--- src/rtl/logic_gates_pkg.sv ---
// Shared definitions for the gate-unit self-test sequencer: state
// encoding, vector count and counter widths.
package logic_gates_pkg;

  typedef enum logic [1:0] {
    IDLE   = 2'd0,
    SETTLE = 2'd1,
    CHECK  = 2'd2,
    DONE   = 2'd3
  } state_t;

  localparam int NUM_VECTORS = 4;
  localparam int VEC_W       = 2;
  localparam int GATE_W      = 3;
  localparam int CNT_W       = 4;
  localparam int LOOP_W      = 8;

endpackage : logic_gates_pkg

--- src/rtl/logic_gates_expect.sv ---
// Golden gate behaviour for one operand pair; purely combinational so it
// can sit next to the sequencer or be reused by a scoreboard.
module logic_gates_expect (
  input  logic a_i,
  input  logic b_i,
  output logic exp_and_o,
  output logic exp_or_o,
  output logic exp_not_o
);

  // Reference truth for the three gates under test.
  always_comb begin
    exp_and_o = a_i & b_i;
    exp_or_o  = a_i | b_i;
    exp_not_o = ~a_i;
  end

endmodule : logic_gates_expect

--- src/rtl/logic_gates_seq.sv ---
// Self-test sequencer for the two-input gate unit. Walks the four operand
// vectors LOOPS times, waits SETTLE_CYCLES after each, samples the returned
// AND/OR/NOT values and accumulates sticky per-vector and per-gate errors.
module logic_gates_seq
  import logic_gates_pkg::*;
#(
  parameter int SETTLE_CYCLES = 2,
  parameter int LOOPS         = 1
) (
  input  logic              iClk,
  input  logic              iRst,
  input  logic              iStart,
  input  logic              iAnd,
  input  logic              iOr,
  input  logic              iNot,
  output logic              oA,
  output logic              oB,
  output logic              oBusy,
  output logic              oDone,
  output logic              oPass,
  output logic [3:0]        oVecErr,
  output logic [GATE_W-1:0] oGateErr
);

  // Counters are sized for the legal ranges only, so reject anything else
  // at elaboration rather than let a counter silently wrap.
  generate
    if (SETTLE_CYCLES < 0 || SETTLE_CYCLES > 15 || LOOPS < 1 || LOOPS > 255) begin : g_param_check
      $error("logic_gates_seq: SETTLE_CYCLES must be 0..15 and LOOPS 1..255");
    end
  endgenerate

  localparam logic [CNT_W-1:0]  SETTLE_LAST = CNT_W'(SETTLE_CYCLES);
  localparam logic [LOOP_W-1:0] LOOP_LAST   = LOOP_W'(LOOPS - 1);
  localparam logic [VEC_W-1:0]  VEC_LAST    = VEC_W'(NUM_VECTORS - 1);

  state_t                 state_q;
  logic [VEC_W-1:0]       vec_q;
  logic [CNT_W-1:0]       cnt_q;
  logic [LOOP_W-1:0]      loop_q;
  logic                   a_q;
  logic                   b_q;
  logic                   busy_q;
  logic                   done_q;
  logic                   pass_q;
  logic [NUM_VECTORS-1:0] vec_err_q;
  logic [GATE_W-1:0]      gate_err_q;

  logic                   exp_and;
  logic                   exp_or;
  logic                   exp_not;
  logic [GATE_W-1:0]      mismatch_d;
  logic                   any_mismatch_d;
  logic [NUM_VECTORS-1:0] vec_hit_d;
  logic [NUM_VECTORS-1:0] vec_err_d;
  logic [GATE_W-1:0]      gate_err_d;
  logic [VEC_W-1:0]       vec_d;
  logic                   last_vec_d;
  logic                   last_loop_d;

  // Expected outputs follow the operands currently driven to the gate unit.
  logic_gates_expect u_expect (
    .a_i       (a_q),
    .b_i       (b_q),
    .exp_and_o (exp_and),
    .exp_or_o  (exp_or),
    .exp_not_o (exp_not)
  );

  // Per-gate compare of returned against expected values; only committed
  // to the sticky flags while in CHECK.
  always_comb begin
    mismatch_d     = {iAnd ^ exp_and, iOr ^ exp_or, iNot ^ exp_not};
    any_mismatch_d = |mismatch_d;
    gate_err_d     = gate_err_q | mismatch_d;
    vec_d          = vec_q + 1'b1;
    last_vec_d     = (vec_q == VEC_LAST);
    last_loop_d    = (loop_q == LOOP_LAST);
  end

  // One-hot select of the vector being checked, qualified by a mismatch.
  generate
    for (genvar gi = 0; gi < NUM_VECTORS; gi++) begin : g_vec_hit
      assign vec_hit_d[gi] = any_mismatch_d && (vec_q == VEC_W'(gi));
    end
  endgenerate

  assign vec_err_d = vec_err_q | vec_hit_d;

  // Sequencer FSM with counters, operand drive and registered result flags.
  always_ff @(posedge iClk) begin
    if (iRst) begin
      state_q    <= IDLE;
      vec_q      <= '0;
      cnt_q      <= '0;
      loop_q     <= '0;
      a_q        <= 1'b0;
      b_q        <= 1'b0;
      busy_q     <= 1'b0;
      done_q     <= 1'b0;
      pass_q     <= 1'b0;
      vec_err_q  <= '0;
      gate_err_q <= '0;
    end else begin
      case (state_q)
        IDLE, DONE: begin
          // DONE holds its results until a new start arrives.
          if (iStart) begin
            state_q    <= SETTLE;
            vec_q      <= '0;
            cnt_q      <= '0;
            loop_q     <= '0;
            a_q        <= 1'b0;
            b_q        <= 1'b0;
            busy_q     <= 1'b1;
            done_q     <= 1'b0;
            pass_q     <= 1'b0;
            vec_err_q  <= '0;
            gate_err_q <= '0;
          end
        end

        SETTLE: begin
          if (cnt_q == SETTLE_LAST) begin
            state_q <= CHECK;
          end else begin
            cnt_q <= cnt_q + 1'b1;
          end
        end

        CHECK: begin
          vec_err_q  <= vec_err_d;
          gate_err_q <= gate_err_d;
          cnt_q      <= '0;
          vec_q      <= vec_d;
          a_q        <= vec_d[1];
          b_q        <= vec_d[0];
          if (last_vec_d && last_loop_d) begin
            state_q <= DONE;
            busy_q  <= 1'b0;
            done_q  <= 1'b1;
            pass_q  <= ~|gate_err_d;
          end else begin
            state_q <= SETTLE;
            if (last_vec_d) begin
              loop_q <= loop_q + 1'b1;
            end
          end
        end

        default: begin
          state_q <= IDLE;
          busy_q  <= 1'b0;
        end
      endcase
    end
  end

  assign oA       = a_q;
  assign oB       = b_q;
  assign oBusy    = busy_q;
  assign oDone    = done_q;
  assign oPass    = pass_q;
  assign oVecErr  = vec_err_q;
  assign oGateErr = gate_err_q;

endmodule : logic_gates_seq

--- config.mk ---
export PLATFORM = asap7
export DESIGN_NAME = logic_gates_seq
export DESIGN_NICKNAME = d
export VERILOG_FILES = /design/src/rtl/logic_gates_pkg.sv /design/src/rtl/logic_gates_expect.sv /design/src/rtl/logic_gates_seq.sv
export SDC_FILE = /design/constraint.sdc
export NUM_CORES = 1
export LEC_CHECK = 0
export ABC_AREA = 1
export BUFFER_PORTS_ARGS = -buffer_cell BUFx2_ASAP7_75t_R
export CORE_MARGIN = 1
export CORE_UTILIZATION = 50
export CORNER = BC
export CTS_CLUSTER_SIZE = 25
export DETAILED_ROUTE_END_ITERATION = 8
export PLACE_DENSITY = 0.71
export SLEW_MARGIN = 10
export SYNTH_ARGS = -nofsm -noshare
export SYNTH_HDL_FRONTEND = slang
export SYNTH_HIERARCHICAL = 1
export SYNTH_MINIMUM_KEEP_SIZE = 0
export SYNTH_SLANG_ARGS = --single-unit
--- constraint.sdc ---
# times in ps, capacitances in fF
create_clock -name iClk -period 245 [get_ports iClk]
set_input_delay 12.25 -clock iClk [delete_from_list [all_inputs] [get_ports iClk]]
set_output_delay 12.25 -clock iClk [all_outputs]
set_load 10 [all_outputs]
* Word level (Yosys, flattened, before mapping) *
Index checks and enable logic that the tools add are counted.

cells by class
  reductions and logical operators = 18
  add/subtract/negate cells = 3
  equality and inequality tests = 13
  muxes and demuxes = 26
  bitwise logic cells = 8

operator list
  operator                                                         count
  8-bit two-way mux                                                3
  8-bit one-hot mux with 2 select lines                            1
  2-bit != test, second input constant                             6
  4-bit one-hot mux with 3 select lines                            1
  1-bit one-hot mux with 2 select lines                            5
  8-bit by 1-bit adder with 8-bit output, second input constant    1
  2-bit == test, second input constant                             4
  8-bit logical NOT                                                1
  2-bit two-way mux                                                4
  4-bit two-way mux                                                2
  4-bit one-hot mux with 2 select lines                            1
  2-bit one-hot mux with 3 select lines                            1
  3-bit one-hot mux with 2 select lines                            1
  2-bit AND reduction                                              3
  3-bit OR reduction                                               2
  1-bit logical AND                                                5
  1-bit two-way mux                                                5
  4-bit by 1-bit adder with 4-bit output, second input constant    1
  2-bit by 1-bit == test with 1-bit output, second input constant  2
  4-bit by 2-bit == test with 1-bit output, second input constant  1
  2-bit logical NOT                                                2
  4-bit bitwise OR                                                 1
  2-bit one-hot mux with 2 select lines                            1
  4-bit AND reduction                                              1
  other kinds (11)                                                 13

word-level totals
  output and inout bits = 12
  logic and storage cells = 79
  register bits after elaboration = 28
  bits of input ports = 6

* Depth between registers and ports, before layout *
Gate-level depths: netlist of run 1.

  word-level depth = 7
  gate-level depth with buffers = 9
  gate-level depth less buffers = 9

* By module *
The synthesis of run 1 kept the hierarchy.

modules (own cells, without submodules)
  module              area each (µm²)  sequential area each (µm²)  cells each  instances
  logic_gates_seq     22.395           7.582                       181         1
  logic_gates_expect  0.364            0.000                       4           1

* Least setup slack after synthesis of run 1 *
No wires, ideal clock.

  kind = flip-flop to flip-flop
  start = register vec_q[1]
  end = register loop_q[4]
  period minus slack after synthesis = 193.6 ps
  library setup time = 15.1 ps
  buffers on the path = 0
  cell stages (with the launch flop) = 8
  setup slack = 51.4 ps
  arrival time = 178.5 ps
  required time = 229.9 ps
  cell sequence = DFFHQNx1 > INVx2 > NAND2x1 > NOR2x2 > AOI21x1 > NOR2x2 > AO21x1 > NOR2x2

between the ends
  word-level cells in the longest chain between the ends = 4
  elaborated cells between the ends (all ways) = 5
  those cells by class = eq/ne (3); reduce/logical (2)

ends and longest elaborated chain
  item                               line                    RTL
  start: declaration                 logic_gates_seq.sv:38   logic [VEC_W-1:0] vec_q;
  start signal: assignment           logic_gates_seq.sv:135  vec_q <= vec_d;
  2-bit == test (*)                  logic_gates_seq.sv:77   last_vec_d = (vec_q == VEC_LAST);
  1-bit logical AND                  logic_gates_seq.sv:138  if (last_vec_d && last_loop_d) begin
  2-bit != test (no line)            n/a
  4-bit AND reduction (no line) (*)  n/a
  end signal: assignment             logic_gates_seq.sv:146  loop_q <= loop_q + 1'b1;
  end: declaration                   logic_gates_seq.sv:40   logic [LOOP_W-1:0] loop_q;

Every way passes the cells marked *; elsewhere a longest branch is shown, timed or not.
A chain may end at the register's enable or synchronous reset.

* Worst setup path after layout of run 1 *
  start = register state_q[0]
  end = register loop_q[5]

between the ends
  word-level cells in the longest chain between the ends = 4
  elaborated cells between the ends (all ways) = 10
  those cells by class = eq/ne (5); mux (1); reduce/logical (4)

ends and longest elaborated chain
  item                                                                  line                    RTL
  start: declaration                                                    logic_gates_seq.sv:37   state_t state_q;
  start signal: assignment                                              logic_gates_seq.sv:93   state_q <= IDLE;
  start signal: assignment                                              logic_gates_seq.sv:109  state_q <= SETTLE;
  start signal: assignment                                              logic_gates_seq.sv:125  state_q <= CHECK;
  2-bit == test / 2-bit logical NOT (equally long branches)             logic_gates_seq.sv:105  case (state_q)
  2-bit OR reduction                                                    logic_gates_seq.sv:105
  2-bit != test (no line) / 2-bit nonzero test (equally long branches)  n/a
  4-bit AND reduction (no line)                                         n/a

Several ways; a longest one is shown, not always the timed one.

==> impl_metrics.tcl, run 1 <==
set metrics [dict create \
    syn_avg_cell_area_um2 0.123 \
    die_area_um2 76.5 \
    fillerInstances 245 \
    cap_violations 0 \
    h-tree-depth 1 \
    worstPathMaxFanout 11 \
    critPathCaptureType "register" \
    clockRootBuffer "BUFx2" \
    slew_headroom 0.820 \
    grt_pass1_vias 1459 \
    wl_m3_um 184 \
    dr.pass1.iters 2 \
    clk_pin_slew_ps 31 \
    hold_ws_ps 0.612 \
    grt_overflow 0 \
    stdcell_count 252 \
    syn_nets 191 \
    first_iter_violations 3 \
    tightest_slew_ps 57.7 \
    crit_top_cell "NAND2x1" \
    yosysUniqueCellTypes 31 \
    cts_tree "done" \
    dpl.cell_count 248 \
    syn_to_final_growth_pct 11.9 \
    path_class "register to register" \
    arrival_ps 218 \
    final_cell_mix "INVx1, NAND2x1, DFFHQNx1" \
    p_total_mw 0.342 \
    post-cts-setup-buffers 0 \
    ys_seq_area_frac 0.333 \
    rsz0062_at_grt "false" \
    irDropWorstVdd_mv 2.63 \
    layout-drive-gt1-share 0.309 \
    via_per_inst 5.86 \
    r2r_slack_ps 53 \
    p_per_area_mw_per_mm2 13400 \
    die_x_um 8.75 \
    cp_cell_sequence "INVx3, NOR2x2, NAND2x1, OAI21x1, NAND2x2, NAND2x1, AOI21x1" \
    yosys_warnings 33 \
    startpoint_type "register" \
    dp_hpwl_um 304 \
    wl_per_cell_um 1.47 \
    power.leakage_nw 15.6 \
    num_rows 24 \
    setup_tns_ps 0 \
    drcViolationCount 0 \
    cp.required_ps 271 \
    grt_first_pass_wirelength_um 631 \
    status "finished, final reports clean" \
    fin_crit_sh 0.782 \
    place_congestion 0.504 \
    cp-startpoint "state_q[0]" \
    worstSetupEndpoint "loop_q[5]" \
    via_count 1477 \
    grt_use_total 0.0634 \
    post-route-min-period_ps 192 \
    drv_slew 0 \
    clock_latency_ps 37 \
    nets 212 \
    grt_max_degree 14 \
    cts-resized-gates 0 \
    synth-seq-cells 26 \
    tritoncts_num_sinks 26 \
    numCtsBuffers 3 \
    drt_wl_total_um 370 \
    syn_area_um2 22.8 \
    worst_hold_path_type "primary input to register" \
    ant_nets 0 \
    hold_viol 0 \
    fin_skew_ps 3.04 \
    dpl_worst_slack_ps 49.4 \
    place.port_buffers 17 \
    clockBufferDepth 2 \
    rr_worst_depth 7 \
    m4WireLength_um 26 \
    setup_viol 0 \
    max_stage_delay_ps 57 \
    antennaDiodeCount 0 \
    core_area_um2 43.4 \
    final.setup.worst_slack_ps 53.3 \
    syn_inst 185 \
    r2r-end "loop_q[5]" \
    crit_slowest_cell "DFFHQNx1" \
    r2r-start "state_q[0]" \
    fmax_ghz 5.22 \
    io_pins 18 \
    wl_m2_um 149 \
    die_y_um 8.75 \
    floorplan.initialDensity 0.525 \
]
==> worst min path at each step <==
stage	from	end	depth (start not counted)	slack [ps]
6_report	iStart	vec_q[1]	3	0.6
5_1_grt	iStart	vec_q[1]	3	1
4_1_cts	iStart	vec_q[1]	3	0.7
3_5_place_dp	iRst	loop_q[5]	2	38
3_3_place_gp	iRst	loop_q[5]	2	38
2_1_floorplan	iStart	vec_q[1]	2	24
==> layer usage <==
| layer | global-route usage | up-vias | part of all wire |
|---|---|---|---|
| M7 | 0 | - | 0 |
| M5 | 0.0157 | 0 | 0.024 |
| M3 | 0.131 | 63 | 0.50 |
| M1 | - | 627 | - |
| M2 | 0.139 | 772 | 0.40 |
| M4 | 0.0198 | 15 | 0.070 |
| M6 | 0 | 0 | 0 |
==> kinds of logic after synthesis <==
group	synth area share
compound gates	0.193
xor+xnor	0.0211
buf+inv	0.0814
flops	0.333
simple gates	0.371
==> sequential cells by signal (all words and copies together) (netlist names) <==
register and flops:
cnt_q 4, loop_q 8, oBusy 1, oDone 1
oGateErr 3, oPass 1, oVecErr 4, state_q 2
vec_q 2
==> stage by stage <==
stage / util / cell area, um^2
finish: 0.587 / 25.5
global route: 0.587 / 25.5
CTS: 0.587 / 25.5
detailed placement: 0.580 / 25.2
global placement: 0.580 / 25.2
floorplan: - / 22.8
==> power breakdown <==
group          internal (mW)  switching [mW]  leakage, nW  total, mW
Sequential             0.170         0.00961         4.26      0.180
Combinational         0.0342          0.0640         11.2     0.0983
Clock                 0.0169          0.0474        0.130     0.0643
==> layout make-up <==
type	count	area, um^2	area share
flip-flops and latches	26	7.58	0.298
inverters	32	1.63	0.0641
repair buffers	18	1.31	0.0515
clock buffers	3	0.219	0.00859
multi-input cells	125	13.3	0.523
well taps	48	1.40	0.0550
==> synth_stat cells <==
master | number | area, um^2
NAND3x2 | 1 | 0.292
OR4x1 | 2 | 0.204
DFFHQNx1 | 26 | 7.58
AOI21x1 | 9 | 1.05
AO22x1 | 3 | 0.394
AO21x1 | 11 | 0.962
NOR2x2 | 8 | 1.17
AND3x1 | 4 | 0.350
OR2x2 | 1 | 0.0875
INVx2 | 1 | 0.0583
OA22x2 | 1 | 0.146
NAND3x1 | 3 | 0.481
INVx6 | 1 | 0.117
BUFx2 | 1 | 0.0729
OA21x2 | 9 | 0.919
XNOR2x2 | 2 | 0.321
INVx3 | 2 | 0.146
NAND2x1 | 26 | 2.27
XOR2x2 | 1 | 0.160
BUFx6f | 1 | 0.146
OR3x1 | 1 | 0.0875
INVx4 | 2 | 0.175
NOR2x1 | 20 | 1.75
AND4x2 | 1 | 0.117
OA211x2 | 2 | 0.233
AND4x1 | 3 | 0.306
OAI21x1 | 6 | 0.700
NAND2x2 | 5 | 0.729
NOR3x1 | 1 | 0.160
AND2x2 | 5 | 0.437
INVx1 | 26 | 1.14
==> critical path: cells and delay by family, from the launching register on <==
family	cells	cell delay, ps
AND/OR/NAND/NOR	4	79
flip-flops	1	57
AO/OA/AOI/OAI	2	28
buffers and inverters	1	13
==> repair_timing <==
| action | in CTS | in global routing |
|---|---|---|
| hold buffers | 1 | 0 |
| hold endpoints to repair | 5 | 0 |
| endpoints found under the setup margin | 0 | 0 |
No activity file was read; power rests on OpenSTA's default activity.
==> run 2: changes to the inputs <==
Settings changed: PLACE_DENSITY 0.71 to 0.74.
Clock period 245 ps to 160 ps, I/O delays scaled along.
==> run 2 against run 1 <==
  * The run now ends with negative setup slack unresolved
  * Sequential power grew 52%
  * Combinational power increased by 100%
  * First-iteration DRC count increased to 5.0 times the previous value
  * Die area unchanged
  * Power increased by 71%
  * Clock skew up 1.8 ps
  * Clock power increased by 70%
  * Routed wire length increased by 16%
  * Fmax is 9.2% higher
  * Largest cell class unchanged
  * Highest routed layer unchanged
==> impl_metrics.tcl, run 2 (same netlist as run 1, synthesis figures left out) <==
set metrics [dict create \
    post-route-min-period_ps 175 \
    hold_depth 4 \
    syn_to_final_growth_pct 29.4 \
    num_rows 24 \
    status "complete, but fails checks" \
    clockRootBuffer "BUFx2" \
    worstPathMaxFanout 8 \
    grt_overflow 0 \
    cp.required_ps 188 \
    final_cell_mix "BUFx3, INVx1, DFFHQNx1" \
    dpl.cell_count 274 \
    use_m2 0.137 \
    grt_use_m3 0.170 \
    layout-drive-gt1-share 0.460 \
    use_m4 0.0182 \
    wl_per_cell_um 1.50 \
    fin_crit_sh 1.10 \
    floorplan.initialDensity 0.525 \
    fmax_ghz 5.70 \
    drcViolationCount 0 \
    critPathCaptureType "register" \
    via_count 1692 \
    drt_wl_total_um 431 \
    final_common_cell "BUFx3" \
    die_area_um2 76.5 \
    hold_viol 0 \
    setup_viol 24 \
    p_per_area_mw_per_mm2 19800 \
    startpoint_type "register" \
    tightest_slew_ps 36.5 \
    grt_pass1_vias 1716 \
    h-tree-depth 1 \
    cap_violations 0 \
    final_util 0.679 \
    path_class "register to register" \
    cp_cell_sequence "INVx3, NOR2x2, NAND2x2, OAI21x1, NAND2x2, OAI21x1, AOI21x1" \
    dpl_worst_slack_ps -16.7 \
    busiest_layer "M3" \
    die_y_um 8.75 \
    dr.pass1.iters 4 \
    core_area_um2 43.4 \
    final.setup.worst_slack_ps -15.5 \
    grt_first_pass_wirelength_um 725 \
    fillerInstances 221 \
    violations "negative setup slack" \
    min_to "vec_q[1]" \
    largest_reg_flops 8 \
    die_x_um 8.75 \
    io_pins 18 \
    rsz0062_at_grt "true" \
    hp-start "iStart" \
    arrival_ps 204 \
    slew_headroom 0.886 \
    fin_skew_ps 4.82 \
    place.port_buffers 17 \
    irDropWorstVdd_mv 4.46 \
    p_total_mw 0.584 \
    cts_tree "done" \
    numCtsBuffers 3 \
    r2r_slack_ps -15 \
    via_per_inst 5.90 \
    path_delay_family "flip-flops" \
    top_register "loop_q" \
    cp_num_buf_inv 1 \
    r2r-start "state_q[0]" \
    place_congestion 0.536 \
    worst_hold_path_type "primary input to register" \
    clockBufferDepth 2 \
    first_iter_violations 15 \
    dp_hpwl_um 343 \
    drv_slew 0 \
    tritoncts_num_sinks 26 \
    antennaDiodeCount 0 \
    r2r-end "loop_q[3]" \
    clock_latency_ps 39 \
    rr_worst_depth 7 \
    crit_slowest_cell "DFFHQNx2" \
    ant_nets 0 \
    stdcell_count 287 \
    grt_max_degree 16 \
    power.leakage_nw 20.6 \
    grt_use_total 0.0737 \
    setup_tns_ps -190 \
    clk_pin_slew_ps 36 \
    nets 246 \
    max_stage_delay_ps 59 \
]
run 2: cell types whose count changed in the layout (fill, tap and decap cells not counted), sizes merged:
cell / previous run / this run
BUF: 21 / 55
INV: 32 / 33
run 2: layout make-up:
| cell class | count | area, um^2 | area share |
|---|---|---|---|
| clock inverter | 1 | 0.0729 | 0.00248 |
| multi-input combinational | 125 | 13.8 | 0.469 |
| timing repair buffer | 52 | 4.61 | 0.156 |
| clock buffer | 3 | 0.219 | 0.00743 |
| inverter | 32 | 1.71 | 0.0579 |
| sequential | 26 | 7.64 | 0.259 |
| tap | 48 | 1.40 | 0.0475 |
run 2: per-stage QoR:
step / cell area (um^2) / hold slack (ps)
global placement: 27.8 / 38.3
finish: 29.5 / 2.88
floorplan: 22.9 / 20.3
global route: 29.5 / 2.40
CTS: 29.2 / 4.49
detailed placement: 27.8 / 38.0
run 2: timing repair:
| item | CTS | global route |
|---|---|---|
| setup endpoints to repair | 22 | 25 |
| pin swaps | 16 | 9 |
| setup buffers | 7 | 2 |
| resized for setup | 6 | 2 |
| endpoints found under the hold margin | 7 | 0 |
| hold buffers | 1 | 0 |
run 2: how the worst max path moves through the flow:
stage                from          to  slack, ps  depth (start not counted)
5_1_grt        state_q[0]   loop_q[1]        -22                          7
3_5_place_dp     vec_q[0]  oVecErr[3]        -17                          9
3_3_place_gp     vec_q[0]  oVecErr[3]        -15                          9
6_report       state_q[0]   loop_q[3]        -15                          7
2_1_floorplan    vec_q[1]  oVecErr[3]        -22                          9
4_1_cts          vec_q[1]  oVecErr[3]        -15                          9
run 2: routing by layer:
metal,vias up,wire length [um],part of all wire
M1,695,-,-
M2,918,152,0.35
M3,61,241,0.56
M4,18,19,0.044
M5,0,17,0.039
M6,0,0,0
M7,-,0,0
run 2: power by group:
group / internal, mW / total (mW) / switching, mW
logic: 0.0852 / 0.201 / 0.116
registers: 0.262 / 0.274 / 0.0121
clock network: 0.0296 / 0.109 / 0.0794
total: 0.377 / 0.584 / 0.208
run 2: worst register-to-register path, stage delays in order, from the launching register on:
cell and delay [ps]:
DFFHQNx2 59, INVx3 13, NOR2x2 15, NAND2x2 15, OAI21x1 17, NAND2x2 24, OAI21x1 13, AOI21x1 10
==> run 3: changes to the inputs <==
Clock period 160 ps to 140 ps, I/O delays scaled along.
==> run 3 against run 2 <==
  * Critical path type unchanged
  * The run still ends with negative setup slack unresolved
  * Hold slack better by 2.7 ps
  * Clock-buffer cell count unchanged
  * Routed wire length shrank 4.9%
  * First-iteration DRC count is 53% higher
  * Fmax up 2.2%
  * Global-route usage fell by 0.37 points
  * Via count fell by 4.6%
  * Combinational power up 15%
  * Non-clock buffer count up 1
  * Die area unchanged
==> impl_metrics.tcl, run 3 (same netlist as run 1, synthesis figures left out) <==
set metrics [dict create \
    status "complete, but fails checks" \
    violations "negative setup slack" \
    clockBufferDepth 2 \
    layout-drive-gt1-share 0.448 \
    hold_ws_ps 5.62 \
    tritoncts_num_sinks 26 \
    power.leakage_nw 21.0 \
    fin_skew_ps 2.69 \
    die_area_um2 76.5 \
    grt_overflow 0 \
    place.port_buffers 17 \
    final_util 0.679 \
    die_x_um 8.75 \
    grt_use_total 0.0699 \
    tightest_slew_ps 39.2 \
    slew_headroom 0.878 \
    hold_viol 0 \
    cts_tree "done" \
    irDropWorstVdd_mv 6.11 \
    ant_nets 0 \
    nets 247 \
    syn_to_final_growth_pct 29.4 \
    top_register "loop_q" \
    num_rows 24 \
    drt_wl_total_um 410 \
    post-route-min-period_ps 172 \
    startpoint_type "register" \
    clk_pin_slew_ps 32 \
    grt_use_m3 0.155 \
    dr.pass1.iters 2 \
    clockRootBuffer "BUFx2" \
    drcViolationCount 0 \
    worstPathMaxFanout 8 \
    rsz0062_at_grt "true" \
    arrival_ps 203 \
    cp_cell_sequence "INVx3, NAND2x1, NAND2x2, OAI21x1, NAND2x2, OA21x2, NOR2x2" \
    final_cell_mix "BUFx3, INVx1, NAND2x1" \
    cp_num_buf_inv 1 \
    wl_per_cell_um 1.43 \
    max_stage_delay_ps 56 \
    via_count 1615 \
    cap_violations 0 \
    path_delay_family "flip-flops" \
    p_per_area_mw_per_mm2 22300 \
    h-tree-depth 1 \
    final.setup.worst_slack_ps -31.7 \
    crit_slowest_cell "DFFHQNx2" \
    place_congestion 0.498 \
    largest_reg_flops 8 \
    worst_hold_path_type "primary input to register" \
    critPathCaptureType "register" \
    fin_crit_sh 1.23 \
    grt_max_degree 14 \
    dp_hpwl_um 336 \
    path_class "register to register" \
    setup_viol 28 \
    via_per_inst 5.63 \
    setup_tns_ps -654 \
    grt_pass1_vias 1618 \
    crit_top_cell "NAND2x2" \
    fmax_ghz 5.83 \
    io_pins 18 \
    clock_latency_ps 37 \
    antennaDiodeCount 0 \
    cp.required_ps 171 \
    busiest_layer "M3" \
    use_m2 0.146 \
    core_area_um2 43.4 \
    numCtsBuffers 3 \
    use_m4 0.0150 \
    final_common_cell "BUFx3" \
    floorplan.initialDensity 0.525 \
    fillerInstances 236 \
    drv_slew 0 \
    first_iter_violations 23 \
    die_y_um 8.75 \
    grt_first_pass_wirelength_um 694 \
]
run 3: changes by cell type in the layout (fill, tap and decap cells not counted):
| cell | previous run | this run |
|---|---|---|
| BUFx2 | 21 | 19 |
| BUFx3 | 28 | 27 |
| BUFx6f | 5 | 9 |
| INVx1 | 25 | 24 |
| INVx2 | 0 | 1 |
| INVx3 | 4 | 2 |
| INVx4 | 2 | 3 |
| NAND2x1 | 21 | 23 |
| NAND2x2 | 10 | 8 |
| NAND3x1 | 2 | 3 |
| NAND3x2 | 2 | 1 |
| NOR2x1 | 19 | 20 |
| NOR2x2 | 9 | 8 |
run 3: worst min-delay path: stages:
cell and delay [ps]:
BUFx2 13, OA21x2 21, INVx2 7, AOI21x1 7
run 3: final cells by class:
type,count,area [um^2],area share
Timing Repair Buffer,53,4.96,0.168
Clock buffer,3,0.219,0.00743
Multi-Input combinational cell,125,13.5,0.458
Inverter,32,1.74,0.0589
Tap cell,48,1.40,0.0475
Sequential cell,26,7.64,0.259
run 3: what timing repair did:
item	CTS	global route
setup buffers	4	3
pin swaps	9	7
endpoints found under the setup margin	28	28
hold endpoints to repair	7	0
gates resized for setup	9	3
hold buffers	1	0
cloned	0	0
run 3: final timing paths:
check / start / to / slack (ps) / cells past startpoint
worst max-delay path: state_q[0] / loop_q[4] / -32 / 7
worst min-delay path: iStart / state_q[0] / 6 / 4
worst max register to register: state_q[0] / loop_q[4] / -32 / 7
worst min register to register: oDone / oDone / 46 / 2
run 3: through the flow:
stage | area, um^2 | worst slack (ps) | instances | total power, mW
finish | 29.5 | -31.7 | 287 | 0.657
global route | 29.5 | -36.3 | 287 | 0.673
CTS | 29.1 | -31.0 | 284 | 0.653
detailed placement | 28.2 | -37.8 | 277 | 0.536
global placement | 28.2 | -35.7 | 277 | 0.533
floorplan | 23.0 | -41.8 | 185 | 0.481
run 3: power by group:
group | switching, mW | leakage [nW] | internal, mW
registers | 0.0130 | 4.43 | 0.299
clock network | 0.0834 | 0.130 | 0.0296
logic | 0.131 | 16.4 | 0.101
run 3: layer usage:
| metal | vias to the layer above | routed length, um |
|---|---|---|
| M1 | 697 | - |
| M2 | 862 | 157 |
| M3 | 47 | 219 |
| M4 | 9 | 23 |
| M5 | 0 | 9 |
| M6 | 0 | 0 |
| M7 | - | 0 |
